### config.mk
export PLATFORM = asap7
export DESIGN_NAME = fsk_zc_demod
export DESIGN_NICKNAME = d
export VERILOG_FILES = /design/src/rtl/fsk_zc_demod.sv
export SDC_FILE = /design/constraint.sdc
export NUM_CORES = 1
export LEC_CHECK = 0
export BUFFER_PORTS_ARGS = -buffer_cell BUFx2_ASAP7_75t_R
export CORE_ASPECT_RATIO = 1.1
export CORE_MARGIN = 1.2
export CORE_UTILIZATION = 51
export CORNER = TC
export DETAILED_ROUTE_END_ITERATION = 10
export GPL_TIMING_DRIVEN = 0
export PLACE_DENSITY_LB_ADDON = 0.05
export SYNTH_ARGS = -nofsm -noshare
export SYNTH_HDL_FRONTEND = slang
export SYNTH_SLANG_ARGS = --single-unit
### constraint.sdc
# times in ps, capacitances in fF
create_clock -name clk -period 755 [get_ports clk]
set_input_delay 151 -clock clk [delete_from_list [all_inputs] [get_ports clk]]
set_output_delay 151 -clock clk [all_outputs]
set_load 5 [all_outputs]
### src/rtl/fsk_zc_demod.sv
// fsk_zc_demod: zero-crossing FSK demodulator with a runtime Schmitt trigger and a per-bit crossing window.
// Emits one decided bit per window, plus the raw crossing count and a counter saturation flag.
module fsk_zc_demod #(
  parameter int DATA_W = 8,
  parameter int WIN_W  = 16,
  parameter int CNT_W  = 8
) (
  input  logic              clk,
  input  logic              rst_n,
  input  logic [DATA_W-1:0] i_sample_in,
  input  logic              i_sample_valid,
  input  logic [DATA_W-1:0] i_cfg_center,
  input  logic [DATA_W-1:0] i_cfg_hyst,
  input  logic [WIN_W-1:0]  i_cfg_window,
  input  logic [CNT_W-1:0]  i_cfg_decide,
  input  logic              i_sync,
  output logic              o_bit_out,
  output logic              o_bit_valid,
  output logic [CNT_W-1:0]  o_cross_count,
  output logic              o_cross_sat
);
  typedef enum logic {ARM, RUN} state_t;
  state_t r_state, w_state_nxt;
  logic              r_level, w_level_nxt;
  logic [WIN_W-1:0]  r_win, w_win_nxt;
  logic [CNT_W-1:0]  r_cross, w_cross_nxt;
  logic              r_sat, w_sat_nxt;
  logic              r_bit_out, w_bit_nxt;
  logic              r_bit_valid, w_bv_nxt;
  logic [CNT_W-1:0]  r_cross_count, w_cc_nxt;
  logic              r_cross_sat, w_cs_nxt;
  logic [DATA_W:0]   w_upper_ext, w_lower_ext;
  logic [DATA_W-1:0] w_upper, w_lower;
  logic [WIN_W-1:0]  w_win_max, w_win_base, w_win_inc;
  logic [CNT_W-1:0]  w_cross_base, w_cross_tot;
  logic              w_sat_base, w_sat_tot;
  logic              w_clr, w_up, w_dn, w_evt, w_at_max, w_close;
  // Thresholds use one extra bit so the sum/difference can be clamped instead of wrapping.
  assign w_upper_ext  = {1'b0, i_cfg_center} + {1'b0, i_cfg_hyst};
  assign w_lower_ext  = {1'b0, i_cfg_center} - {1'b0, i_cfg_hyst};
  assign w_upper      = w_upper_ext[DATA_W] ? '1 : w_upper_ext[DATA_W-1:0];
  assign w_lower      = w_lower_ext[DATA_W] ? '0 : w_lower_ext[DATA_W-1:0];
  assign w_win_max    = (i_cfg_window == '0) ? WIN_W'(1) : i_cfg_window;
  assign w_clr        = (r_state == RUN) && i_sync;
  assign w_win_base   = w_clr ? '0 : r_win;
  assign w_cross_base = w_clr ? '0 : r_cross;
  assign w_sat_base   = w_clr ? 1'b0 : r_sat;
  assign w_up         = (r_state == RUN) && !r_level && (i_sample_in > w_upper);
  assign w_dn         = (r_state == RUN) && r_level && (i_sample_in < w_lower);
  assign w_evt        = w_up || w_dn;
  assign w_at_max     = (w_cross_base == '1);
  assign w_cross_tot  = w_cross_base + CNT_W'(w_evt && !w_at_max);
  assign w_sat_tot    = w_sat_base || (w_evt && w_at_max);
  assign w_win_inc    = w_win_base + WIN_W'(1);
  // >= rather than == so a window shrunk below the current count closes on the next sample.
  assign w_close      = (w_win_inc >= w_win_max);
  always_comb begin
    w_state_nxt = r_state;
    w_level_nxt = r_level;
    w_win_nxt   = w_win_base;
    w_cross_nxt = w_cross_base;
    w_sat_nxt   = w_sat_base;
    w_bit_nxt   = r_bit_out;
    w_bv_nxt    = 1'b0;
    w_cc_nxt    = r_cross_count;
    w_cs_nxt    = r_cross_sat;
    if (i_sample_valid) begin
      w_state_nxt = RUN;
      w_level_nxt = (r_state == ARM) ? (i_sample_in >= i_cfg_center) : (w_up || (r_level && !w_dn));
      w_win_nxt   = w_close ? '0 : w_win_inc;
      w_cross_nxt = w_close ? '0 : w_cross_tot;
      w_sat_nxt   = w_close ? 1'b0 : w_sat_tot;
      w_bv_nxt    = w_close;
      w_bit_nxt   = w_close ? (w_cross_tot >= i_cfg_decide) : r_bit_out;
      w_cc_nxt    = w_close ? w_cross_tot : r_cross_count;
      w_cs_nxt    = w_close ? w_sat_tot : r_cross_sat;
    end
  end
  always_ff @(posedge clk or negedge rst_n) begin
    if (!rst_n) begin
      r_state       <= ARM;
      r_level       <= 1'b0;
      r_win         <= '0;
      r_cross       <= '0;
      r_sat         <= 1'b0;
      r_bit_out     <= 1'b0;
      r_bit_valid   <= 1'b0;
      r_cross_count <= '0;
      r_cross_sat   <= 1'b0;
    end else begin
      r_state       <= w_state_nxt;
      r_level       <= w_level_nxt;
      r_win         <= w_win_nxt;
      r_cross       <= w_cross_nxt;
      r_sat         <= w_sat_nxt;
      r_bit_out     <= w_bit_nxt;
      r_bit_valid   <= w_bv_nxt;
      r_cross_count <= w_cc_nxt;
      r_cross_sat   <= w_cs_nxt;
    end
  end
  assign o_bit_out     = r_bit_out;
  assign o_bit_valid   = r_bit_valid;
  assign o_cross_count = r_cross_count;
  assign o_cross_sat   = r_cross_sat;
endmodule

==> impl_metrics.tcl, run 1 <==
set metrics [dict create \
    status "completed" \
    crit_buf_inv 3 \
    dr.first_iter.drc_count 183 \
    area_growth_pct 13.3 \
    r2r-end "o_cross_count[0]" \
    synth_area_um2 64.9 \
    synthXorXnorAreaFrac_pct 7.69 \
    rsz0062_at_grt "false" \
    synth_comb_area_leader "compound AO/OA/AOI/OAI gates" \
    reg2reg_depth 17 \
    ys_types 44 \
    worstSetupPathDepth 19 \
    grt_usage_pct 9.11 \
    cts_buffer_depth 2 \
    p_switching_uw 68.6 \
    totalWireLength_mm 1.41 \
    final_area_um2 73.5 \
    nNetsFinal 676 \
    fp.dieW_um 13.2 \
    dp_hpwl_mm 1.14 \
    worst_slack_ps 68.4 \
    rows 43 \
    startpoint "i_cfg_hyst[1]" \
    seq_power_share_pct 26.9 \
    fillerInstances 692 \
    synthTopCellsByArea "DFFASRHQNx1, AO21x1, OA21x2, INVx1, XNOR2x2" \
    vias 5291 \
    fp.dieArea_um2 187 \
    ys.flop_type "DFFASRHQNx1" \
    numCtsBuffers 5 \
    antennaDiodeCount 0 \
    async_reset_ff_share_pct 100 \
    fin_worst_skew_ps 3.94 \
    dp_cells 700 \
    drc 0 \
    grt_start_max_net_pins 39 \
    crit_family "compound AO/OA/AOI/OAI gates" \
    combPwrFrac_pct 50.2 \
    r2r_start "r_win[2]" \
    path_class "input port to flip-flop" \
    cp_cell_sequence "BUFx2 -> INVx1 -> FAx1 -> INVx1 -> FAx1 -> AO21x1 -> AO21x1 -> XNOR2x2 -> AO211x2 -> OA211x2 -> OR4x1 -> OA211x2 -> OA21x2 -> OA21x2 -> XOR2x2 -> XNOR2x2 -> OR2x2 -> OR4x1 -> OAI21x1" \
    routedWlPerCell_um 1.99 \
    setup_viol 0 \
    min_period_ps 687 \
    hold_class "flip-flop to flip-flop" \
    worst-path-max-fanout 7 \
    clock_latency_ps 59 \
    hold_buffers 0 \
    fmax_mhz 1460 \
    cpPeakStageDelay_ps 44 \
    internal_power_uw 93.5 \
    placed_area_um2 72.7 \
    final_max_slew_viol_count 0 \
    layout_common_cells "BUFx2, INVx1, AO21x1" \
    postCtsSetupRepairBufs 0 \
    layout_worst_path_cycle_share_pct 90.9 \
    pin_count 63 \
    dr.pass1.iters 4 \
    ir_drop_mv 1.13 \
    place_congestion 0.550 \
    yosysTopAreaCellShare_pct 22.2 \
    setup.worst_path.start_class "input port" \
    grt_pass1_vias 4959 \
    cp-end-kind "flip-flop" \
    synth_fa_ha_area_share_pct 4.79 \
    rrSetupSlack_ps 161 \
    final_common_cell "BUFx2" \
    post_cts_resized 0 \
    numClockSinks 38 \
    swShare_pct 42.3 \
    powerDensity_nw_per_um2 2210 \
    power_frac_clock_pct 22.9 \
    vias_per_cell 7.47 \
    cts_root_buffer "BUFx4" \
    synth_top_area_cell "DFFASRHQNx1" \
    synth_cells 526 \
    crit_end "o_bit_out" \
    grt-ovfl-total 0 \
    grt_first_pass_wirelength_mm 2.28 \
    tightest_slew_ps 176 \
    synth_compound_area_share_pct 34.0 \
    synth-simple-area-share_pct 22.4 \
    cp_slowest_cell "OR4x1" \
    die_h_um 14.2 \
    crit_arrival_ps 727 \
    drv_cap 0 \
    ys_ff_latch 38 \
    cts_tree "done" \
    finalHoldViolations 0 \
    ys_seq_area_share_pct 22.2 \
    post_layout_nonfiller_instances 708 \
    cp_data_required_time_ps 796 \
    core_region_area_um2 124 \
    start_util_pct 52.3 \
    port_buffers 51 \
    leakage_nw 56.2 \
    place_ws_ps -3.53 \
    h-tree-depth 2 \
    drtAntennaViolNets 0 \
    setup_tns_ps 0 \
    clk_pin_slew_ps 27 \
    slew_headroom_pct 45.1 \
    layout-drive-gt1-share_pct 39.1 \
    synth_area_per_cell_um2 0.123 \
    ys.warnings.count 1 \
]
[cell families after synthesis]
kind of cell,after synthesis
AO/OA/AOI/OAI,179
AND/OR/NAND/NOR,156
buffers and inverters,99
flip-flops,38
XOR/XNOR,31
adder cells (fa/ha/maj),22
other,1
[cell type report]
cell class,count,area [um^2],area share [%]
Clock inverter,3,0.248,0.337
Tap cell,86,2.51,3.41
Inverter,68,3.02,4.11
Multi-Input combinational cell,388,44.7,60.8
Sequential cell,38,14.4,19.6
Tie cell,38,1.66,2.26
Clock buffer,5,0.510,0.695
Buffer,31,2.73,3.71
Timing Repair Buffer,51,3.72,5.06
[metrics by stage]
stage	hold slack, ps	utilization, %	total power [mW]
floorplan	59.9	-	0.111
global placement	62.4	58.6	0.125
detailed placement	63.1	58.6	0.126
CTS	62.8	59.2	0.163
global route	65.4	59.2	0.168
finish	62.8	59.2	0.162
[cells in the mapped netlist, types with 2 or more instances]
master / n
XOR2x2: 13
NOR2x1: 21
AO221x1: 12
OA221x2: 3
FAx1: 3
AO21x1: 39
AOI22x1: 6
AND5x1: 6
DFFASRHQNx1: 38
MAJx2: 19
BUFx2: 23
OR5x1: 8
XNOR2x2: 17
AO32x1: 11
AO22x1: 9
BUFx3: 4
AND3x1: 16
NAND2x1: 25
AND4x1: 5
OR3x1: 17
AOI211x1: 2
AO21x2: 2
AO211x2: 5
AO31x2: 2
AND2x2: 30
AOI21x1: 12
OA21x2: 32
OA22x2: 7
AOI221x1: 3
OR2x2: 9
OR4x1: 17
OAI21x1: 10
OA211x2: 11
INVx1: 67
BUFx6f: 3
OAI22x1: 11
[worst min path at each step]
stage,from,endpoint,slack (ps),depth (start not counted)
6_report,r_win[15],r_win[15],63,1
5_1_grt,r_win[15],r_win[15],65,1
4_1_cts,r_win[15],r_win[15],63,1
3_5_place_dp,r_win[15],r_win[15],63,1
3_3_place_gp,r_win[15],r_win[15],62,1
2_1_floorplan,r_win[3],r_win[3],60,1
[state kept, by name, indices dropped and copies added, names as in the netlist]
| register | cells |
|---|---|
| o_bit_out | 1 |
| o_bit_valid | 1 |
| o_cross_count | 8 |
| o_cross_sat | 1 |
| r_cross | 8 |
| r_level | 1 |
| r_sat | 1 |
| r_state | 1 |
| r_win | 16 |
[layer usage]
layer  global-route usage (%)  wire, um  up-vias
M6                          0         0        0
M3                       20.9       761      297
M7                          0         0        -
M1                          -         -     2057
M4                       2.08       113       48
M2                       18.5       494     2889
M5                       2.22        40        0
[power by group through the flow]
stage	logic, mW	registers [mW]	clock network (mW)
floorplan	0.0658	0.0447	0
global placement	0.0805	0.0449	0
detailed placement	0.0814	0.0449	0
CTS	0.0815	0.0437	0.0375
global route	0.0852	0.0438	0.0392
finish	0.0814	0.0437	0.0371
Power figures use the tool's default switching activity.
==> run 2: changes to the inputs <==
--- a/config.mk
+++ b/config.mk
@@ -12,6 +12,7 @@
 export CORNER = TC
 export DETAILED_ROUTE_END_ITERATION = 10
 export GPL_TIMING_DRIVEN = 0
+export HOLD_SLACK_MARGIN = 12.0
 export PLACE_DENSITY_LB_ADDON = 0.05
 export SYNTH_ARGS = -nofsm -noshare
 export SYNTH_HDL_FRONTEND = slang
==> constraint.sdc (replaced) <==
# times in ps, capacitances in fF
create_clock -name clk -period 755 [get_ports clk]
set_input_delay 37.75 -clock clk [delete_from_list [all_inputs] [get_ports clk]]
set_output_delay 37.75 -clock clk [all_outputs]
set_load 5 [all_outputs]
==> impl_metrics.tcl, run 2 (same netlist as run 1, synthesis figures left out) <==
set metrics [dict create \
    status "completed" \
    cp-end-kind "flip-flop" \
    nNetsFinal 679 \
    leakage_nw 56.5 \
    routedWlPerCell_um 1.98 \
    powerDensity_nw_per_um2 2210 \
    start_util_pct 52.3 \
    core_region_area_um2 124 \
    drc 0 \
    layout_common_cells "BUFx2, INVx1, AO21x1" \
    dr.pass1.iters 4 \
    worst_slack_ps 163 \
    grt_pass1_vias 4962 \
    clk_pin_slew_ps 27 \
    place_congestion 0.550 \
    hold_class "input port to flip-flop" \
    tightest_slew_ps 176 \
    clock_latency_ps 59 \
    dp_cells 700 \
    rsz0062_at_grt "false" \
    rows 43 \
    largest_register_ffs 16 \
    slew_headroom_pct 45.0 \
    grt_start_max_net_pins 39 \
    pin_count 63 \
    ir_drop_mv 1.13 \
    port_buffers 51 \
    antennaDiodeCount 0 \
    numClockSinks 38 \
    totalWireLength_mm 1.41 \
    area_growth_pct 13.6 \
    place_ws_ps 110 \
    crit_arrival_ps 634 \
    vias_per_cell 7.45 \
    min_period_ps 592 \
    die_h_um 14.2 \
    fmax_mhz 1690 \
    layout-drive-gt1-share_pct 39.4 \
    p_total_uw 163 \
    top_register "r_win" \
    drv_cap 0 \
    cts_root_buffer "BUFx4" \
    crit_buf_inv 5 \
    grt_first_pass_wirelength_mm 2.28 \
    worst-path-max-fanout 10 \
    grt-ovfl-total 0 \
    final_max_slew_viol_count 0 \
    dp_hpwl_mm 1.14 \
    grt_usage_pct 9.12 \
    fin_worst_skew_ps 4.02 \
    vias 5300 \
    setup.worst_path.start_class "flip-flop" \
    h-tree-depth 2 \
    layout_worst_path_cycle_share_pct 78.4 \
    final_common_cell "BUFx2" \
    final_area_um2 73.7 \
    dr.first_iter.drc_count 162 \
    setup_tns_ps 0 \
    cts_buffer_depth 2 \
    cts_tree "done" \
    placed_area_um2 72.7 \
    numCtsBuffers 5 \
    path_class "flip-flop to flip-flop" \
    drtAntennaViolNets 0 \
    post_layout_nonfiller_instances 711 \
    fp.dieW_um 13.2 \
    setup_viol 0 \
    startpoint "r_win[1]" \
    cp_data_required_time_ps 797 \
    cp_slowest_cell "DFFASRHQNx1" \
    fp.dieArea_um2 187 \
    r2r_start "r_win[1]" \
    crit_family "simple AND/OR/NAND/NOR gates" \
    min_from "i_cfg_decide[3]" \
    cp_cell_sequence "BUFx6f -> OR3x1 -> AO211x2 -> OR5x1 -> BUFx3 -> OR4x1 -> OA221x2 -> OR4x1 -> AO211x2 -> AND3x1 -> OA22x2 -> MAJx2 -> OR2x2 -> BUFx6f -> INVx4 -> BUFx12f -> OA21x2" \
    cpPeakStageDelay_ps 63 \
    finalHoldViolations 0 \
]
[run 2: cell types whose count changed in the layout (fill, tap and decap cells not counted), sizes merged]
cell | before | now
BUF | 87 | 90
[run 2: worst paths after layout]
path,slack (ps),endpoint,depth (start not counted)
max,163,o_cross_count[0],17
min,17,o_bit_out,4
max reg2reg,163,o_cross_count[0],17
min reg2reg,63,r_win[15],1
max in group asynchronous,694,r_win[8],2
min in group asynchronous,22,o_cross_count[4],2
[run 2: through the flow]
stage	util, %	hold WS [ps]
global placement	58.6	62.4
finish	59.4	16.6
floorplan	-	16.6
detailed placement	58.6	63.1
global route	59.4	17.4
CTS	59.4	17.4
[run 2: cell type report]
cell class                 instances  area, um^2
fill                             692        50.4
multi-input combinational        388        44.7
sequential                        38        14.4
timing repair buffer              54        3.94
inverter                          68        3.02
buffer                            31        2.73
tap                               86        2.51
tie                               38        1.66
clock buffer                       5       0.510
clock inverter                     3       0.248
[run 2: repair_timing]
item                                   4_1_cts  5_1_grt
hold buffers                                 3        0
setup buffers                                0        0
resized for setup                            0        0
endpoints found under the hold margin        9        0
[run 2: layer usage]
metal / routed length, um / global-route usage, % / part of all wire (%) / vias to the layer above
M1: - / - / - / 2063
M2: 483 / 18.5 / 34 / 2887
M3: 770 / 20.9 / 55 / 304
M4: 117 / 2.08 / 8.3 / 46
M5: 38 / 2.18 / 2.7 / 0
M6: 0 / 0 / 0 / 0
M7: 0 / 0 / 0 / -
[run 2: worst min-delay path, delay by kind of cell]
kind,cells,cell delay [ps]
AO/OA/AOI/OAI,2,26
buffers and inverters,1,15
AND/OR/NAND/NOR,1,15
[run 2: power breakdown]
part	switching, mW	total (mW)	leakage, nW	internal (mW)
Clock	0.0232	0.0372	0.878	0.0140
Combinational	0.0441	0.0817	49.8	0.0375
Sequential	0.00143	0.0437	5.83	0.0422
Total	0.0687	0.163	56.5	0.0937
==> run 3: changes to the inputs <==
==> constraint.sdc (replaced) <==
# times in ps, capacitances in fF
create_clock -name clk -period 560 [get_ports clk]
set_input_delay 28 -clock clk [delete_from_list [all_inputs] [get_ports clk]]
set_output_delay 28 -clock clk [all_outputs]
set_load 5 [all_outputs]
==> impl_metrics.tcl, run 3 (same netlist as run 1, synthesis figures left out) <==
set metrics [dict create \
    status "completed" \
    crit_family "compound AO/OA/AOI/OAI gates" \
    crit_arrival_ps 589 \
    placed_area_um2 72.8 \
    cp_cell_sequence "OR3x1 -> AO211x2 -> OR5x1 -> OR4x1 -> OA221x2 -> OR4x1 -> AO211x2 -> AND3x1 -> OA22x2 -> MAJx2 -> OA21x2 -> AO21x1 -> OA221x2 -> OAI21x1" \
    numClockSinks 38 \
    layout_worst_path_cycle_share_pct 97.8 \
    cp-end-kind "flip-flop" \
    largest_register_ffs 16 \
    ir_drop_mv 1.48 \
    drv_cap 0 \
    crit_buf_inv 0 \
    top_register "r_win" \
    rsz0062_at_grt "false" \
    rrSetupSlack_ps 12 \
    start_util_pct 52.3 \
    wl_m3_um 785 \
    clk_pin_slew_ps 25 \
    grt_pass1_vias 5192 \
    hold_class "input port to async pin" \
    setup_viol 0 \
    layout-drive-gt1-share_pct 41.6 \
    vias_per_cell 7.46 \
    cts_root_buffer "BUFx4" \
    core_region_area_um2 124 \
    final_common_cell "BUFx2" \
    place_ws_ps -68.9 \
    highest_layer "M7" \
    dp_cells 700 \
    fillerInstances 717 \
    grt_first_pass_wirelength_mm 2.34 \
    fin_worst_skew_ps 4.32 \
    wl_m4_um 111 \
    r2r-end "o_bit_out" \
    worst-path-max-fanout 7 \
    cp_data_required_time_ps 601 \
    tightest_slew_ps 182 \
    die_h_um 14.2 \
    worst_slack_ps 12.3 \
    drtAntennaViolNets 0 \
    cts_buffer_depth 2 \
    grt_start_max_net_pins 39 \
    cpPeakStageDelay_ps 73 \
    layout_common_cells "BUFx2, INVx1, AO21x1" \
    antennaDiodeCount 0 \
    powerDensity_nw_per_um2 2950 \
    totalWireLength_mm 1.44 \
    drc 0 \
    numCtsBuffers 5 \
    reg2reg_depth 14 \
    slew_headroom_pct 43.1 \
    r2r_start "r_win[3]" \
    area_growth_pct 15.8 \
    clock_latency_ps 58 \
    post_layout_nonfiller_instances 726 \
    vias 5416 \
    final_max_slew_viol_count 0 \
    grt_usage_pct 9.26 \
    finalHoldViolations 0 \
    wl_m2_um 496 \
    pin_count 63 \
    fmax_mhz 1830 \
    min_period_ps 548 \
    h-tree-depth 2 \
    setup.worst_path.start_class "flip-flop" \
    port_buffers 51 \
    place_congestion 0.556 \
    cp_slowest_cell "DFFASRHQNx1" \
    final_area_um2 75.1 \
    fp.dieW_um 13.2 \
    dr.first_iter.drc_count 139 \
    dr.pass1.iters 4 \
    nNetsFinal 694 \
    rows 43 \
    cts_tree "done" \
    grt-ovfl-total 0 \
    routedWlPerCell_um 1.99 \
    path_class "flip-flop to flip-flop" \
    fp.dieArea_um2 187 \
    dp_hpwl_mm 1.14 \
    leakage_nw 58.6 \
]
[run 3: cell count changes in the layout (fill, tap and decap cells not counted)]
cell / previous run / this run
OR2x2: 9 / 8
BUFx6f: 3 / 0
OR2x6: 0 / 1
INVx1: 67 / 64
BUFx3: 4 / 22
INVx3: 2 / 4
NAND2x2: 0 / 2
INVx2: 0 / 1
NAND2x1: 25 / 23
[run 3: timing repair]
action | CTS | global route
setup endpoints to repair | 28 | 14
hold buffers | 6 | 0
setup buffers | 9 | 7
pin swaps | 7 | 12
gates resized for setup | 1 | 6
hold endpoints to repair | 39 | 0
[run 3: per-layer routing]
layer / GRT usage, % / up-vias
M7: 0 / -
M6: 0 / 2
M5: 2.47 / 2
M4: 1.68 / 45
M3: 21.8 / 272
M2: 18.4 / 3001
M1: - / 2094
[run 3: worst max path at each step]
stage	startpoint	to	depth (start not counted)
after floorplan	i_cfg_center[0]	o_bit_out	18
after global placement	i_cfg_hyst[0]	o_bit_out	19
after detailed placement	i_cfg_hyst[0]	o_bit_out	19
after CTS	i_cfg_hyst[0]	o_bit_out	19
after global routing	r_win[3]	o_bit_out	14
final	r_win[3]	o_bit_out	14
[run 3: layout make-up]
cell class	instances	area, um^2	share of cell area, %
inverters	68	3.09	4.12
multi-input cells	388	44.9	59.8
well taps	86	2.51	3.34
flip-flops and latches	38	14.4	19.2
clock buffers	5	0.510	0.679
plain buffers	27	2.20	2.93
tie cells	38	1.66	2.21
clock inverters	3	0.248	0.330
repair buffers	73	5.60	7.45
[run 3: per-stage QoR]
stage          total power, mW  TNS [ps]  hold slack, ps  utilization [%]
2_1_floorplan            0.149     -3.95            6.84                -
3_3_place_gp             0.169      -456            62.4             58.7
3_5_place_dp             0.170      -523            63.5             58.7
4_1_cts                  0.221         0            13.9             60.2
5_1_grt                  0.230         0            13.9             60.5
6_report                 0.222         0            12.6             60.5
[run 3: report_power, final]
part,leakage (nW),internal (mW),switching [mW]
Sequential,5.83,0.0569,0.00201
Combinational,51.9,0.0527,0.0601
Clock,0.878,0.0188,0.0311
[run 3: worst register-to-register path, stage delays in order, from the launching register on]
cell,delay (ps)
DFFASRHQNx1,73
OR3x1,41
AO211x2,27
OR5x1,56
OR4x1,53
OA221x2,36
OR4x1,40
AO211x2,26
AND3x1,17
OA22x2,25
MAJx2,38
OA21x2,35
AO21x1,23
OA221x2,33
OAI21x1,8
